## src/rtl/si5340_i2c_responder_pkg.sv

```systemverilog
// Shared definitions for the Si5340 I2C responder.
// Holds the default target address, byte width, glitch-filter tap count,
// the r_w bit encoding and the responder FSM state type.
package si5340_i2c_responder_pkg;

    localparam logic [6:0] SLAVE_ADDR    = 7'b111_0100;
    localparam int         DATA_WIDTH    = 8;
    localparam int         I2C_FILT_TAPS = 3;

    typedef enum logic {
        RW_WRITE = 1'b0,
        RW_READ  = 1'b1
    } r_w_e;

    typedef enum logic [3:0] {
        ST_IDLE,
        ST_ADDR,
        ST_ADDR_ACK,
        ST_REG,
        ST_REG_ACK,
        ST_WDATA,
        ST_WDATA_ACK,
        ST_RDATA,
        ST_RDATA_ACK,
        ST_IGNORE
    } state_e;

endpackage

```

## src/rtl/si5340_i2c_responder_i2c_line_cond.sv

```systemverilog
// I2C line conditioner: 2-FF synchronizer, optional 3-tap majority glitch
// filter (enabled by defining I2C_GLITCH_FILTER_EN), and rise/fall flags.
// Ports:
//   clk_i, rst_i   system clock, synchronous active-high reset
//   line_i         asynchronous SCL or SDA input
//   level_o        conditioned line level
//   rise_o/fall_o  one-cycle edge flags of level_o
module i2c_line_cond
    import si5340_i2c_responder_pkg::*;
(
    input  logic clk_i,
    input  logic rst_i,
    input  logic line_i,
    output logic level_o,
    output logic rise_o,
    output logic fall_o
);

    logic [1:0] sync;
    logic       filt;
    logic       prev;

    // Reset to the idle-high bus level so no edge is flagged out of reset.
    always_ff @(posedge clk_i) begin
        if (rst_i) sync <= '1;
        else       sync <= {sync[0], line_i};
    end

`ifdef I2C_GLITCH_FILTER_EN
    logic [I2C_FILT_TAPS-1:0] taps;

    // A pulse shorter than 2 clk only ever occupies one tap and loses the vote.
    always_ff @(posedge clk_i) begin
        if (rst_i) begin
            taps <= '1;
            filt <= 1'b1;
        end else begin
            taps <= {taps[I2C_FILT_TAPS-2:0], sync[1]};
            filt <= (taps[0] & taps[1]) | (taps[0] & taps[2]) | (taps[1] & taps[2]);
        end
    end
`else
    assign filt = sync[1];
`endif

    always_ff @(posedge clk_i) begin
        if (rst_i) prev <= 1'b1;
        else       prev <= filt;
    end

    assign level_o = filt;
    assign rise_o  = filt & ~prev;
    assign fall_o  = ~filt & prev;

endmodule

```

## src/rtl/si5340_i2c_responder.sv

```systemverilog
// Si5340 register-interface I2C target. Decodes START/STOP, address,
// register and data bytes, forwards writes and read requests to a 16-bit
// {page,reg} register space. Optional input glitch filter: I2C_GLITCH_FILTER_EN.
// Ports:
//   clk_i, rst_i        system clock, synchronous active-high reset
//   scl_i, sda_i        asynchronous I2C lines
//   sda_oe_o            1 = pull SDA low
//   wr_valid_o/addr/data  one-cycle write strobe with {page,reg} and data
//   rd_req_o/rd_addr_o  one-cycle read request with {page,reg}
//   rd_data_i           read data, valid RD_LAT cycles after rd_req_o
//   busy_o              1 from START until STOP
module si5340_i2c_responder
    import si5340_i2c_responder_pkg::*;
#(
    parameter logic [6:0] DEV_ADDR   = SLAVE_ADDR,
    parameter int         DATA_WIDTH = si5340_i2c_responder_pkg::DATA_WIDTH,
    parameter logic [7:0] PAGE_REG   = 8'h01,
    parameter int         RD_LAT     = 2
) (
    input  logic                      clk_i,
    input  logic                      rst_i,
    input  logic                      scl_i,
    input  logic                      sda_i,
    output logic                      sda_oe_o,
    output logic                      wr_valid_o,
    output logic [2*DATA_WIDTH-1:0]   wr_addr_o,
    output logic [DATA_WIDTH-1:0]     wr_data_o,
    output logic                      rd_req_o,
    output logic [2*DATA_WIDTH-1:0]   rd_addr_o,
    input  logic [DATA_WIDTH-1:0]     rd_data_i,
    output logic                      busy_o
);

    localparam int CW = $clog2(DATA_WIDTH);
    localparam int LW = $clog2(RD_LAT + 1);

    logic scl, scl_rise, scl_fall;
    logic sda, sda_rise, sda_fall;

    i2c_line_cond u_scl (
        .clk_i  (clk_i),
        .rst_i  (rst_i),
        .line_i (scl_i),
        .level_o(scl),
        .rise_o (scl_rise),
        .fall_o (scl_fall)
    );

    i2c_line_cond u_sda (
        .clk_i  (clk_i),
        .rst_i  (rst_i),
        .line_i (sda_i),
        .level_o(sda),
        .rise_o (sda_rise),
        .fall_o (sda_fall)
    );

    state_e                  state;
    r_w_e                    rw;
    logic [CW-1:0]           cnt;
    logic [DATA_WIDTH-1:0]   sh;
    logic [DATA_WIDTH-1:0]   page;
    logic [DATA_WIDTH-1:0]   reg_idx;
    logic [LW-1:0]           lat;
    logic [DATA_WIDTH-1:0]   byte_in;
    logic                    last_bit;
    logic                    start_c;
    logic                    stop_c;

    assign start_c  = sda_fall & scl;
    assign stop_c   = sda_rise & scl;
    assign byte_in  = {sh[DATA_WIDTH-2:0], sda};
    assign last_bit = (cnt == CW'(DATA_WIDTH - 1));

    always_ff @(posedge clk_i) begin
        if (rst_i) begin
            state      <= ST_IDLE;
            rw         <= RW_WRITE;
            cnt        <= '0;
            sh         <= '0;
            page       <= '0;
            reg_idx    <= '0;
            lat        <= '0;
            sda_oe_o   <= 1'b0;
            wr_valid_o <= 1'b0;
            wr_addr_o  <= '0;
            wr_data_o  <= '0;
            rd_req_o   <= 1'b0;
            rd_addr_o  <= '0;
            busy_o     <= 1'b0;
        end else begin
            wr_valid_o <= 1'b0;
            rd_req_o   <= 1'b0;
            if (stop_c) begin
                state    <= ST_IDLE;
                sda_oe_o <= 1'b0;
                busy_o   <= 1'b0;
            end else if (start_c) begin
                state    <= ST_ADDR;
                cnt      <= '0;
                lat      <= '0;
                sda_oe_o <= 1'b0;
                busy_o   <= 1'b1;
            end else begin
                case (state)
                    ST_ADDR, ST_REG, ST_WDATA: begin
                        if (scl_rise) begin
                            sh  <= byte_in;
                            cnt <= cnt + 1'b1;
                            if (last_bit) begin
                                cnt <= '0;
                                if (state == ST_ADDR) begin
                                    if (byte_in[7:1] == DEV_ADDR) begin
                                        rw    <= r_w_e'(byte_in[0]);
                                        state <= ST_ADDR_ACK;
                                    end else begin
                                        state <= ST_IGNORE;
                                    end
                                end else if (state == ST_REG) begin
                                    reg_idx <= byte_in;
                                    state   <= ST_REG_ACK;
                                end else begin
                                    wr_valid_o <= 1'b1;
                                    wr_addr_o  <= {page, reg_idx};
                                    wr_data_o  <= byte_in;
                                    if (reg_idx == PAGE_REG) page <= byte_in;
                                    reg_idx <= reg_idx + 1'b1;
                                    state   <= ST_WDATA_ACK;
                                end
                            end
                        end
                    end
                    // First scl fall starts the ACK bit, second one ends it.
                    ST_ADDR_ACK, ST_REG_ACK, ST_WDATA_ACK: begin
                        if (scl_fall) begin
                            if (!sda_oe_o) begin
                                sda_oe_o <= 1'b1;
                            end else begin
                                sda_oe_o <= 1'b0;
                                cnt      <= '0;
                                if (state == ST_ADDR_ACK && rw == RW_READ) begin
                                    state     <= ST_RDATA;
                                    rd_req_o  <= 1'b1;
                                    rd_addr_o <= {page, reg_idx};
                                    lat       <= LW'(RD_LAT);
                                end else if (state == ST_ADDR_ACK) begin
                                    state <= ST_REG;
                                end else begin
                                    state <= ST_WDATA;
                                end
                            end
                        end
                    end
                    // Waiting on read latency, then the MSB goes out immediately
                    // since the scl fall that would normally drive it has passed.
                    ST_RDATA: begin
                        if (lat != '0) begin
                            lat <= lat - 1'b1;
                            if (lat == LW'(1)) begin
                                sh       <= rd_data_i;
                                sda_oe_o <= ~rd_data_i[DATA_WIDTH-1];
                                cnt      <= '0;
                            end
                        end else if (scl_fall) begin
                            if (last_bit) begin
                                sda_oe_o <= 1'b0;
                                state    <= ST_RDATA_ACK;
                            end else begin
                                cnt      <= cnt + 1'b1;
                                sh       <= {sh[DATA_WIDTH-2:0], 1'b0};
                                sda_oe_o <= ~sh[DATA_WIDTH-2];
                            end
                        end
                    end
                    ST_RDATA_ACK: begin
                        if (scl_rise) begin
                            if (sda) state   <= ST_IGNORE;
                            else     reg_idx <= reg_idx + 1'b1;
                        end else if (scl_fall) begin
                            state     <= ST_RDATA;
                            rd_req_o  <= 1'b1;
                            rd_addr_o <= {page, reg_idx};
                            lat       <= LW'(RD_LAT);
                            cnt       <= '0;
                        end
                    end
                    default: ;
                endcase
            end
        end
    end

endmodule
```

## config.mk

```make
export PLATFORM = ihp-sg13g2
export DESIGN_NAME = si5340_i2c_responder
export DESIGN_NICKNAME = d
export VERILOG_FILES = /design/src/rtl/si5340_i2c_responder_pkg.sv /design/src/rtl/si5340_i2c_responder_i2c_line_cond.sv /design/src/rtl/si5340_i2c_responder.sv
export SDC_FILE = /design/constraint.sdc
export NUM_CORES = 1
export LEC_CHECK = 0
export CAP_MARGIN = 20
export CORE_MARGIN = 20
export CORE_UTILIZATION = 50
export DETAILED_ROUTE_END_ITERATION = 10
export DONT_BUFFER_PORTS = 1
export PLACE_DENSITY_LB_ADDON = 0.3
export SETUP_SLACK_MARGIN = 0.3
export SYNTH_ARGS = -nofsm -noshare
export SYNTH_HDL_FRONTEND = slang
export SYNTH_SLANG_ARGS = --single-unit
```

## constraint.sdc

```tcl
create_clock -name clk_i -period 1.25 [get_ports clk_i]
set_input_delay 0.0625 -clock clk_i [delete_from_list [all_inputs] [get_ports clk_i]]
set_output_delay 0.0625 -clock clk_i [all_outputs]
set_load 0.01 [all_outputs]
```

==> results of run 1 <==
[worst min-delay path by stage]
stage	from	to	slack [ps]	cells after the start
after CTS	rst_i	sh[2]$_SDFFE_PP0P_	-220	1
after detailed placement	rst_i	sh[3]$_SDFFE_PP0P_	140	1
final	rst_i	cnt[1]$_SDFFE_PP0P_	-220	1
after global routing	rst_i	sh[3]$_SDFFE_PP0P_	-220	1
after global placement	rst_i	sh[2]$_SDFFE_PP0P_	140	1
after floorplan	scl_i	u_scl.sync[0]$_SDFF_PP1_	170	1
[placed cells by master, fill, tap and decap left out, types with 3 or more instances in the layout]
master / count
nor2b_2: 3
dlygate4sd3_1: 8
nor2b_1: 11
mux2_1: 26
buf_4: 4
inv_1: 20
nand2_1: 33
dfrbpq_2: 6
or3_1: 4
dfrbpq_1: 77
buf_2: 22
and2_2: 3
or2_1: 7
buf_16: 7
nand3b_1: 6
nor2_2: 5
o21ai_1: 17
buf_8: 35
nand3_1: 8
a221oi_1: 6
tiehi: 83
a21oi_2: 33
buf_1: 91
nor4_2: 3
a22oi_1: 14
a21oi_1: 27
a21o_1: 5
nor3_1: 6
and2_1: 19
nand2_2: 53
nand2b_1: 32
nand4_1: 7
nor2_1: 19
nor3_2: 4
[report_power, final]
part | switching (mW) | internal, mW
registers | 0.0459 | 3.68
logic | 0.613 | 0.594
clock network | 0.747 | 1.01
total | 1.41 | 5.29
[Yosys cell counts, drive strengths merged (7+ instances only)]
| master | count | area (µm²) |
|---|---|---|
| o21ai | 17 | 154.2 |
| inv | 10 | 54.43 |
| nand4 | 7 | 76.20 |
| a22oi | 14 | 151.9 |
| or2 | 8 | 72.58 |
| nor2 | 24 | 174.2 |
| nand3 | 8 | 72.58 |
| dfrbpq | 83 | 4066 |
| and2 | 22 | 199.6 |
| nor3 | 10 | 90.72 |
| buf | 44 | 366.5 |
| a21oi | 60 | 544.3 |
| nand2b | 33 | 299.4 |
| mux2 | 26 | 471.7 |
| nand2 | 86 | 624.2 |
| nor2b | 14 | 130.6 |
[cell type report]
class                           instances  area share, %
Timing Repair Buffer                  148          16.24
Multi-Input combinational cell        363          36.21
Clock buffer                           19          3.697
Tie cell                               83          5.479
Clock inverter                         13         0.6437
Sequential cell                        83          37.09
Inverter                               10         0.6437
[repair_timing]
item	4_1_cts	5_1_grt
endpoints found under the setup margin	76	76
resized for setup	118	44
cloned	0	0
setup buffers	43	9
endpoints found under the hold margin	64	56
pin swaps	47	30
[registers in the layout, indices dropped and copies added (netlist names)]
register	flops
rd_addr_o	16
wr_addr_o	16
page	8
reg_idx	8
wr_data_o	8
sh	7
state	4
cnt	3
lat	2
u_scl.sync	2
u_sda.sync	2
busy_o	1
rd_req_o	1
rw	1
sda_oe_o	1
u_scl.prev	1
u_sda.prev	1
wr_valid_o	1
[layer usage]
| metal | share of wire (%) | wire length (µm) | vias up |
|---|---|---|---|
| Metal3 | 39 | 7467 | 240 |
| Metal1 | - | - | 2103 |
| Metal2 | 54 | 10360 | 1973 |
| Metal5 | 0.073 | 14 | - |
| Metal4 | 7.5 | 1443 | 5 |
[logic make-up (layout without fill, tap and decap cells)]
family	after synthesis	in the layout	share of synthesized area, %
buffers and inverters	54	190	5.254
multiplexers	26	26	5.888
other	1	83	0.09059
flip-flops	83	83	50.75
XOR/XNOR	2	2	0.3623
AO/OA/AOI/OAI	102	102	12.49
AND/OR/NAND/NOR	233	233	25.16
==> impl_metrics.toml, run 1 <==
[status]
outcome = "finished with violations"
violations = "hold timing, fanout limit, setup timing"

[worst_setup_path]
slowest_delay_ps = 200
r2r_start = "state[0]$_SDFFE_PP0P_"
crit_buf_inv = 3
crit_family = "compound AO/OA/AOI/OAI gates"
crit_path_end = "reg_idx[3]$_SDFFE_PP0P_"
reg2reg_depth = 9
startpoint = "state[0]$_SDFFE_PP0P_"
crit_type = "reg -> reg"
critical_path_cell_count = 9
crit_path_top_delay_cell = "dfrbpq_2"
reg2reg_slack_ps = -190
crit_path_start_kind = "flop"
crit_chain = "buf_8 -> nor3_2 -> nand4_1 -> a221oi_1 -> buf_2 -> buf_1 -> o21ai_1 -> a22oi_1 -> nor2_1"
end_kind = "flop"
cp_max_fo = 7
critPathArrivalTime_ps = 1660
worstPathRequired_ps = 1460
r2r-end = "reg_idx[3]$_SDFFE_PP0P_"

[timing]
tns_ps = -4715
max-slew-margin-rel_pct = 88.44
worst_slack_ps = -192.5
grt_setup_unrepaired = "yes"
hold_violations = 57
worstMarginPinSlew_ps = 289.8
fin_crit_ps = 1443
worst_hold_slack_ps = -221.7
drv_fanout = 1
slew_violations = 0
skew_ps = 7.780
fin_crit_sh_pct = 115.4
max_freq_mhz = 693.2
final-setup-viol-count = 66

[route]
firstDrtPassIters = 4
wl_per_cell_um = 26.83
avgViaCountPerCell = 6.010
drt_iter0_markers = 331
vias = 4321
ant_nets = 0
drc = 0
routed_wl_um = 19290

[die]
rows = 32
die_w_um = 166.6
die_y_um = 166.6
core_um2 = 15270
initial_core_util_pct = 52.47
pin_count = 56
die-area_um2 = 27750
num_tap_cells = 0

[power]
total_power_mw = 6.694
ir_drop_v = 0.01366
leakage_nw = 355.3
p_per_area_nw_per_um2 = 608.9

[global_routing]
gr-usage-metal4_pct = 0.3722
gr-usage-metal3_pct = 12.61
grt_pass1_vias = 4070
overflow = 0
grt_busiest_layer = "Metal2"
grt_pass1_wl_um = 28140
metal2_usage_pct = 23.51
grt_max_degree = 61
antenna_found_initial = 0
grt_usage_pct = 8.788

[synthesis]
netlist_area_um2 = 8012
ys_seq_area_share_pct = 50.75
yosysWarnings = 1
synthDistinctLibCells = 31
synth_ff_type = "dfrbpq_1"
synth.avg_cell_area_um2 = 15.99
ys_ff_latch = 83
synthCells = 501

[clocking]
clk_pin_slew_ps = 40
ctsHoldBuffers = 8
cts_tree = "built"
clock-sinks = 83
htree_num_levels = 4
clock_latency_ps = 340
cts_buffers = 17
cts_buffer_depth = 2
cts_root_buf = "buf_4"

[place]
globalplace.congestion = 0.5382
dp_hpwl_um = 12310
placed_area_um2 = 9009
dp_slack_ps = -78.73
placedCellCount = 627
io_buffers = 0

[finish]
fin_cells = 719
multi_input_area_um2 = 3981
post-route-util_pct = 71.99
nets = 718
final_area_um2 = 10990
drive_above_1_share_pct = 25.73
area_growth_pct = 37.21
antenna_cells = 0
fillers = 638
seq_area_um2 = 4077

[run]
maxCapViolCount = 0

[hold_path]
hold_path_class = "in -> reg"
(Power assumes the default switching activity.)
==> run 2: changes to the inputs <==
--- a/config.mk
+++ b/config.mk
@@ -5,11 +5,11 @@
 export SDC_FILE = /design/constraint.sdc
 export NUM_CORES = 1
 export LEC_CHECK = 0
+export BUFFER_PORTS_ARGS = -buffer_cell sg13g2_buf_2
 export CAP_MARGIN = 20
 export CORE_MARGIN = 20
 export CORE_UTILIZATION = 50
 export DETAILED_ROUTE_END_ITERATION = 10
-export DONT_BUFFER_PORTS = 1
 export PLACE_DENSITY_LB_ADDON = 0.3
 export SETUP_SLACK_MARGIN = 0.3
 export SYNTH_ARGS = -nofsm -noshare
==> constraint.sdc (replaced) <==
create_clock -name clk_i -period 1.2 [get_ports clk_i]
set_input_delay 0.06 -clock clk_i [delete_from_list [all_inputs] [get_ports clk_i]]
set_output_delay 0.06 -clock clk_i [all_outputs]
set_load 0.01 [all_outputs]
==> run 2 against run 1 <==
Compared with the run above: non-clock buffer count is 80 higher; combinational power is 8% higher; utilization is 3.7 points higher; largest power group unchanged; the run ends with fanout limit, setup timing unresolved; sequential share of layout area is 1.8 points lower; flip-flop and latch count stayed put; count of clock-buffer cells in the layout is 2 lower.
==> impl_metrics.toml, run 2 (synthesis gave the netlist of run 1 again) <==
[global_routing]
antenna_found_initial = 0
grt_pass1_wl_um = 28760
grt_max_degree = 17
overflow = 0
grt_pass1_vias = 4527
grt_usage_pct = 8.865

[place]
globalplace.congestion = 0.5446
dp_hpwl_um = 13140
io_buffers = 55
placedCellCount = 714
placed_area_um2 = 9825
dp_slack_ps = -136.1

[timing]
fin_crit_ps = 1368
tns_ps = -5312
hold_violations = 0
worst_slack_ps = -167.8
grt_setup_unrepaired = "yes"
worstMarginPinSlew_ps = 263.1
worst_hold_slack_ps = 22.74
drv_fanout = 1
skew_ps = 9.284
fin_crit_sh_pct = 114.0
max-slew-margin-rel_pct = 89.51
slew_violations = 0
final-setup-viol-count = 73
max_freq_mhz = 731.1

[die]
initial_core_util_pct = 52.47
rows = 32
die_y_um = 166.6
core_um2 = 15270
num_tap_cells = 0
pin_count = 56
die-area_um2 = 27750
die_w_um = 166.6

[finish]
seq_area_um2 = 4077
largest_registers = "rd_addr_o x16, wr_addr_o x16"
area_growth_pct = 44.18
layout_commonest_cell = "buf_1"
multi_input_area_um2 = 3954
final_cell_mix = "buf_1, tiehi, buf_2"
post-route-util_pct = 75.65
fin_cells = 797
final_area_um2 = 11550
fillers = 631
drive_above_1_share_pct = 28.86
nets = 798
antenna_cells = 0

[worst_setup_path]
cp_max_fo = 6
end_kind = "flop"
crit_type = "reg -> reg"
critPathArrivalTime_ps = 1590
worstPathRequired_ps = 1420
crit_path_start_kind = "flop"

[clocking]
cts_buffers = 17
cts_tree = "built"
htree_num_levels = 4
clk_pin_slew_ps = 40
cts_buffer_depth = 2
clock-sinks = 83
cts_root_buf = "buf_4"
clock_latency_ps = 340

[power]
ir_drop_v = 0.007068
p_per_area_nw_per_um2 = 605.8
leakage_nw = 323.6
total_power_mw = 6.999

[route]
drt_iter0_markers = 328
vias = 4503
drc = 0
wl_per_cell_um = 23.90
ant_nets = 0
avgViaCountPerCell = 5.650
routed_wl_um = 19050
firstDrtPassIters = 4

[run]
maxCapViolCount = 0

[status]
violations = "fanout limit, setup timing"
outcome = "finished with violations"

[hold_path]
hold_path_class = "in -> reg"
-- run 2: changes by cell type in the layout (fill, tap and decap cells not counted), moves of 2 or more --
cell / previous run / this run
a21oi_1: 27 / 25
nand2_2: 53 / 41
dlygate4sd3_1: 8 / 5
nand2_1: 33 / 45
a21oi_2: 33 / 35
buf_2: 22 / 79
buf_1: 91 / 116
-- run 2: report_power, final --
group          internal (mW)  switching (mW)
combinational          0.639           0.671
clock                   1.04           0.775
sequential              3.83          0.0420
total                   5.51            1.49
-- run 2: final timing paths --
| path | cells after the start | end | from | slack [ps] |
|---|---|---|---|---|
| min reg2reg | 1 | u_scl.sync[1]$_SDFF_PP1_ | u_scl.sync[0]$_SDFF_PP1_ | 290 |
| min | 4 | sh[1]$_SDFFE_PP0P_ | rd_data_i[1] | 20 |
| max | 9 | reg_idx[2]$_SDFFE_PP0P_ | u_scl.sync[1]$_SDFF_PP1_ | -170 |
| max reg2reg | 9 | reg_idx[2]$_SDFFE_PP0P_ | u_scl.sync[1]$_SDFF_PP1_ | -170 |
-- run 2: critical path, stage by stage (launching register included) --
cell and delay, ps:
dfrbpq_2 190, nor2b_2 160, buf_1 110, nand4_1 150
a221oi_1 180, buf_2 160, buf_1 100, nand2b_1 70
a22oi_1 90, nor2_1 40
-- run 2: final cells by class --
class                           count  area share [%]
Inverter                           10          0.5340
Tie cell                           83           5.214
Timing Repair Buffer              228           20.73
Clock inverter                     13          0.6125
Clock buffer                       17           3.392
Sequential cell                    83           35.29
Multi-Input combinational cell    363           34.22
-- run 2: routing by layer --
layer	vias up	GRT usage, %	wire (µm)
Metal5	-	0	19
Metal4	3	0.3074	1437
Metal3	212	13.68	7784
Metal2	2014	22.52	9804
Metal1	2274	-	-
-- run 2: repair_timing --
item / CTS / global route
endpoints found under the setup margin: 76 / 77
pin swaps: 50 / 33
hold endpoints to repair: 3 / 2
resized for setup: 89 / 52
setup buffers: 31 / 17
hold buffers: 3 / 2
==> run 3: changes to the inputs <==
--- a/config.mk
+++ b/config.mk
@@ -11,7 +11,7 @@
 export CORE_UTILIZATION = 50
 export DETAILED_ROUTE_END_ITERATION = 10
 export PLACE_DENSITY_LB_ADDON = 0.3
-export SETUP_SLACK_MARGIN = 0.3
+export SETUP_SLACK_MARGIN = 0.05
 export SYNTH_ARGS = -nofsm -noshare
 export SYNTH_HDL_FRONTEND = slang
 export SYNTH_SLANG_ARGS = --single-unit
==> constraint.sdc (replaced) <==
create_clock -name clk_i -period 1.5 [get_ports clk_i]
set_input_delay 0.075 -clock clk_i [delete_from_list [all_inputs] [get_ports clk_i]]
set_output_delay 0.075 -clock clk_i [all_outputs]
set_load 0.01 [all_outputs]
==> run 3 against run 2 <==
Compared with the run above: flip-flop and latch count stayed put; clock skew fell by 2.3 ps; cell area down 14%; the flow finishes with violations (fanout limit); register-to-register slack gained 210 ps; critical path type unchanged; highest routed layer unchanged.
==> impl_metrics.toml, run 3 (synthesis gave the netlist of run 1 again) <==
[route]
vias = 3957
drc = 0
avgViaCountPerCell = 5.661
metal2_length_um = 8011
ant_nets = 0
wl_per_cell_um = 22.55
wl_metal4_um = 945
firstDrtPassIters = 4
wl_metal3_um = 6805
drt_iter0_markers = 286
routed_wl_um = 15760

[power]
total_power_mw = 5.245
ir_drop_v = 0.01511
p_per_area_nw_per_um2 = 528.7
leakage_nw = 384.2

[place]
dp_slack_ps = -9.305
placedCellCount = 647
io_buffers = 55
placed_area_um2 = 9165
dp_hpwl_um = 11770
globalplace.congestion = 0.5470

[finish]
layout_commonest_cell = "nand2_1"
fillers = 779
nets = 700
area_growth_pct = 23.80
final_area_um2 = 9919
drive_above_1_share_pct = 15.31
post-route-util_pct = 64.96
antenna_cells = 0
fin_cells = 699
largest_registers = "rd_addr_o x16, wr_addr_o x16"
final_cell_mix = "nand2_1, tiehi, dfrbpq_1"

[status]
outcome = "finished with violations"
violations = "fanout limit"

[die]
rows = 32
initial_core_util_pct = 52.47
die_w_um = 166.6
pin_count = 56
core_um2 = 15270
num_tap_cells = 0
die_y_um = 166.6
die-area_um2 = 27750

[worst_setup_path]
slowest_delay_ps = 230
end_kind = "flop"
crit_path_start_kind = "flop"
crit_path_top_delay_cell = "a221oi_1"
worstPathRequired_ps = 1710
crit_type = "reg -> reg"
crit_chain = "nor2b_2 -> buf_2 -> nand4_1 -> a221oi_1 -> buf_2 -> buf_2 -> nand2b_1 -> a22oi_1 -> nor2_1"
crit_top_cell = "buf_2"
reg2reg_slack_ps = 50
crit_family = "simple AND/OR/NAND/NOR gates"
crit_buf_inv = 3
critPathArrivalTime_ps = 1660
cp_max_fo = 8

[clocking]
clock_latency_ps = 340
cts_buffers = 17
htree_num_levels = 4
clk_pin_slew_ps = 40
cts_tree = "built"
cts_root_buf = "buf_4"
cts_buffer_depth = 2
clock-sinks = 83

[global_routing]
overflow = 0
grt_usage_pct = 7.492
grt_pass1_wl_um = 24380
grt_max_degree = 17
grt_pass1_vias = 3852
antenna_found_initial = 0

[timing]
final-setup-viol-count = 0
max_freq_mhz = 687.8
worst_slack_ps = 46.04
worst_hold_slack_ps = 33.90
tns_ps = 0
hold_violations = 0
skew_ps = 7.001
worstMarginPinSlew_ps = 295.0
fin_crit_ps = 1454
slew_violations = 0
drv_fanout = 1
grt_setup_unrepaired = "yes"
fin_crit_sh_pct = 96.93
max-slew-margin-rel_pct = 88.23

[run]
maxCapViolCount = 0

[hold_path]
hold_path_class = "in -> reg"
==> run 3: changes by cell type in the layout (fill, tap and decap cells not counted), sizes merged <==
cell | before | now
dlygate4sd3 | 5 | 3
buf | 240 | 144
==> run 3: worst paths after layout <==
check,from,end,cells after the start
hold / removal,rd_data_i[1],sh[1]$_SDFFE_PP0P_,4
setup reg to reg,u_scl.sync[1]$_SDFF_PP1_,reg_idx[7]$_SDFFE_PP0P_,9
setup / recovery,u_scl.sync[1]$_SDFF_PP1_,reg_idx[7]$_SDFFE_PP0P_,9
hold reg to reg,u_sda.sync[0]$_SDFF_PP1_,u_sda.sync[1]$_SDFF_PP1_,1
==> run 3: area by class of cell <==
type	count	area, µm²	share of cell area (%)
clock buffer	17	391.9	3.951
tie	83	602.4	6.073
multi-input combinational	363	3560	35.89
clock inverter	13	70.76	0.7134
timing repair buffer	130	1165	11.74
inverter	10	54.43	0.5487
sequential	83	4075	41.08
==> run 3: layer usage <==
layer / vias up / GRT usage, % / share of wire (%)
Metal1: 2062 / - / -
Metal2: 1741 / 18.92 / 51
Metal3: 152 / 11.77 / 43
Metal4: 2 / 0.1133 / 6.0
Metal5: - / 0 / 0.0063
==> run 3: what timing repair did <==
| action | in CTS | in global routing |
|---|---|---|
| setup endpoints to repair | 7 | 54 |
| pin swaps | 2 | 9 |
| endpoints found under the hold margin | 3 | 0 |
| resized for setup | 1 | 25 |
| setup buffers | 3 | 16 |
| hold buffers | 3 | 0 |
==> run 3: tightest hold or removal path, delay by kind of cell <==
family / cells / cell delay [ps]
AND/OR/NAND/NOR: 1 / 40
multiplexers: 1 / 110
AO/OA/AOI/OAI: 1 / 60
buffers and inverters: 1 / 60
==> run 3: power breakdown <==
| group | total, mW | internal [mW] | switching (mW) |
|---|---|---|---|
| Clock | 1.44 | 0.830 | 0.612 |
| Combinational | 0.684 | 0.297 | 0.387 |
| Sequential | 3.12 | 3.07 | 0.0506 |
| Total | 5.24 | 4.19 | 1.05 |
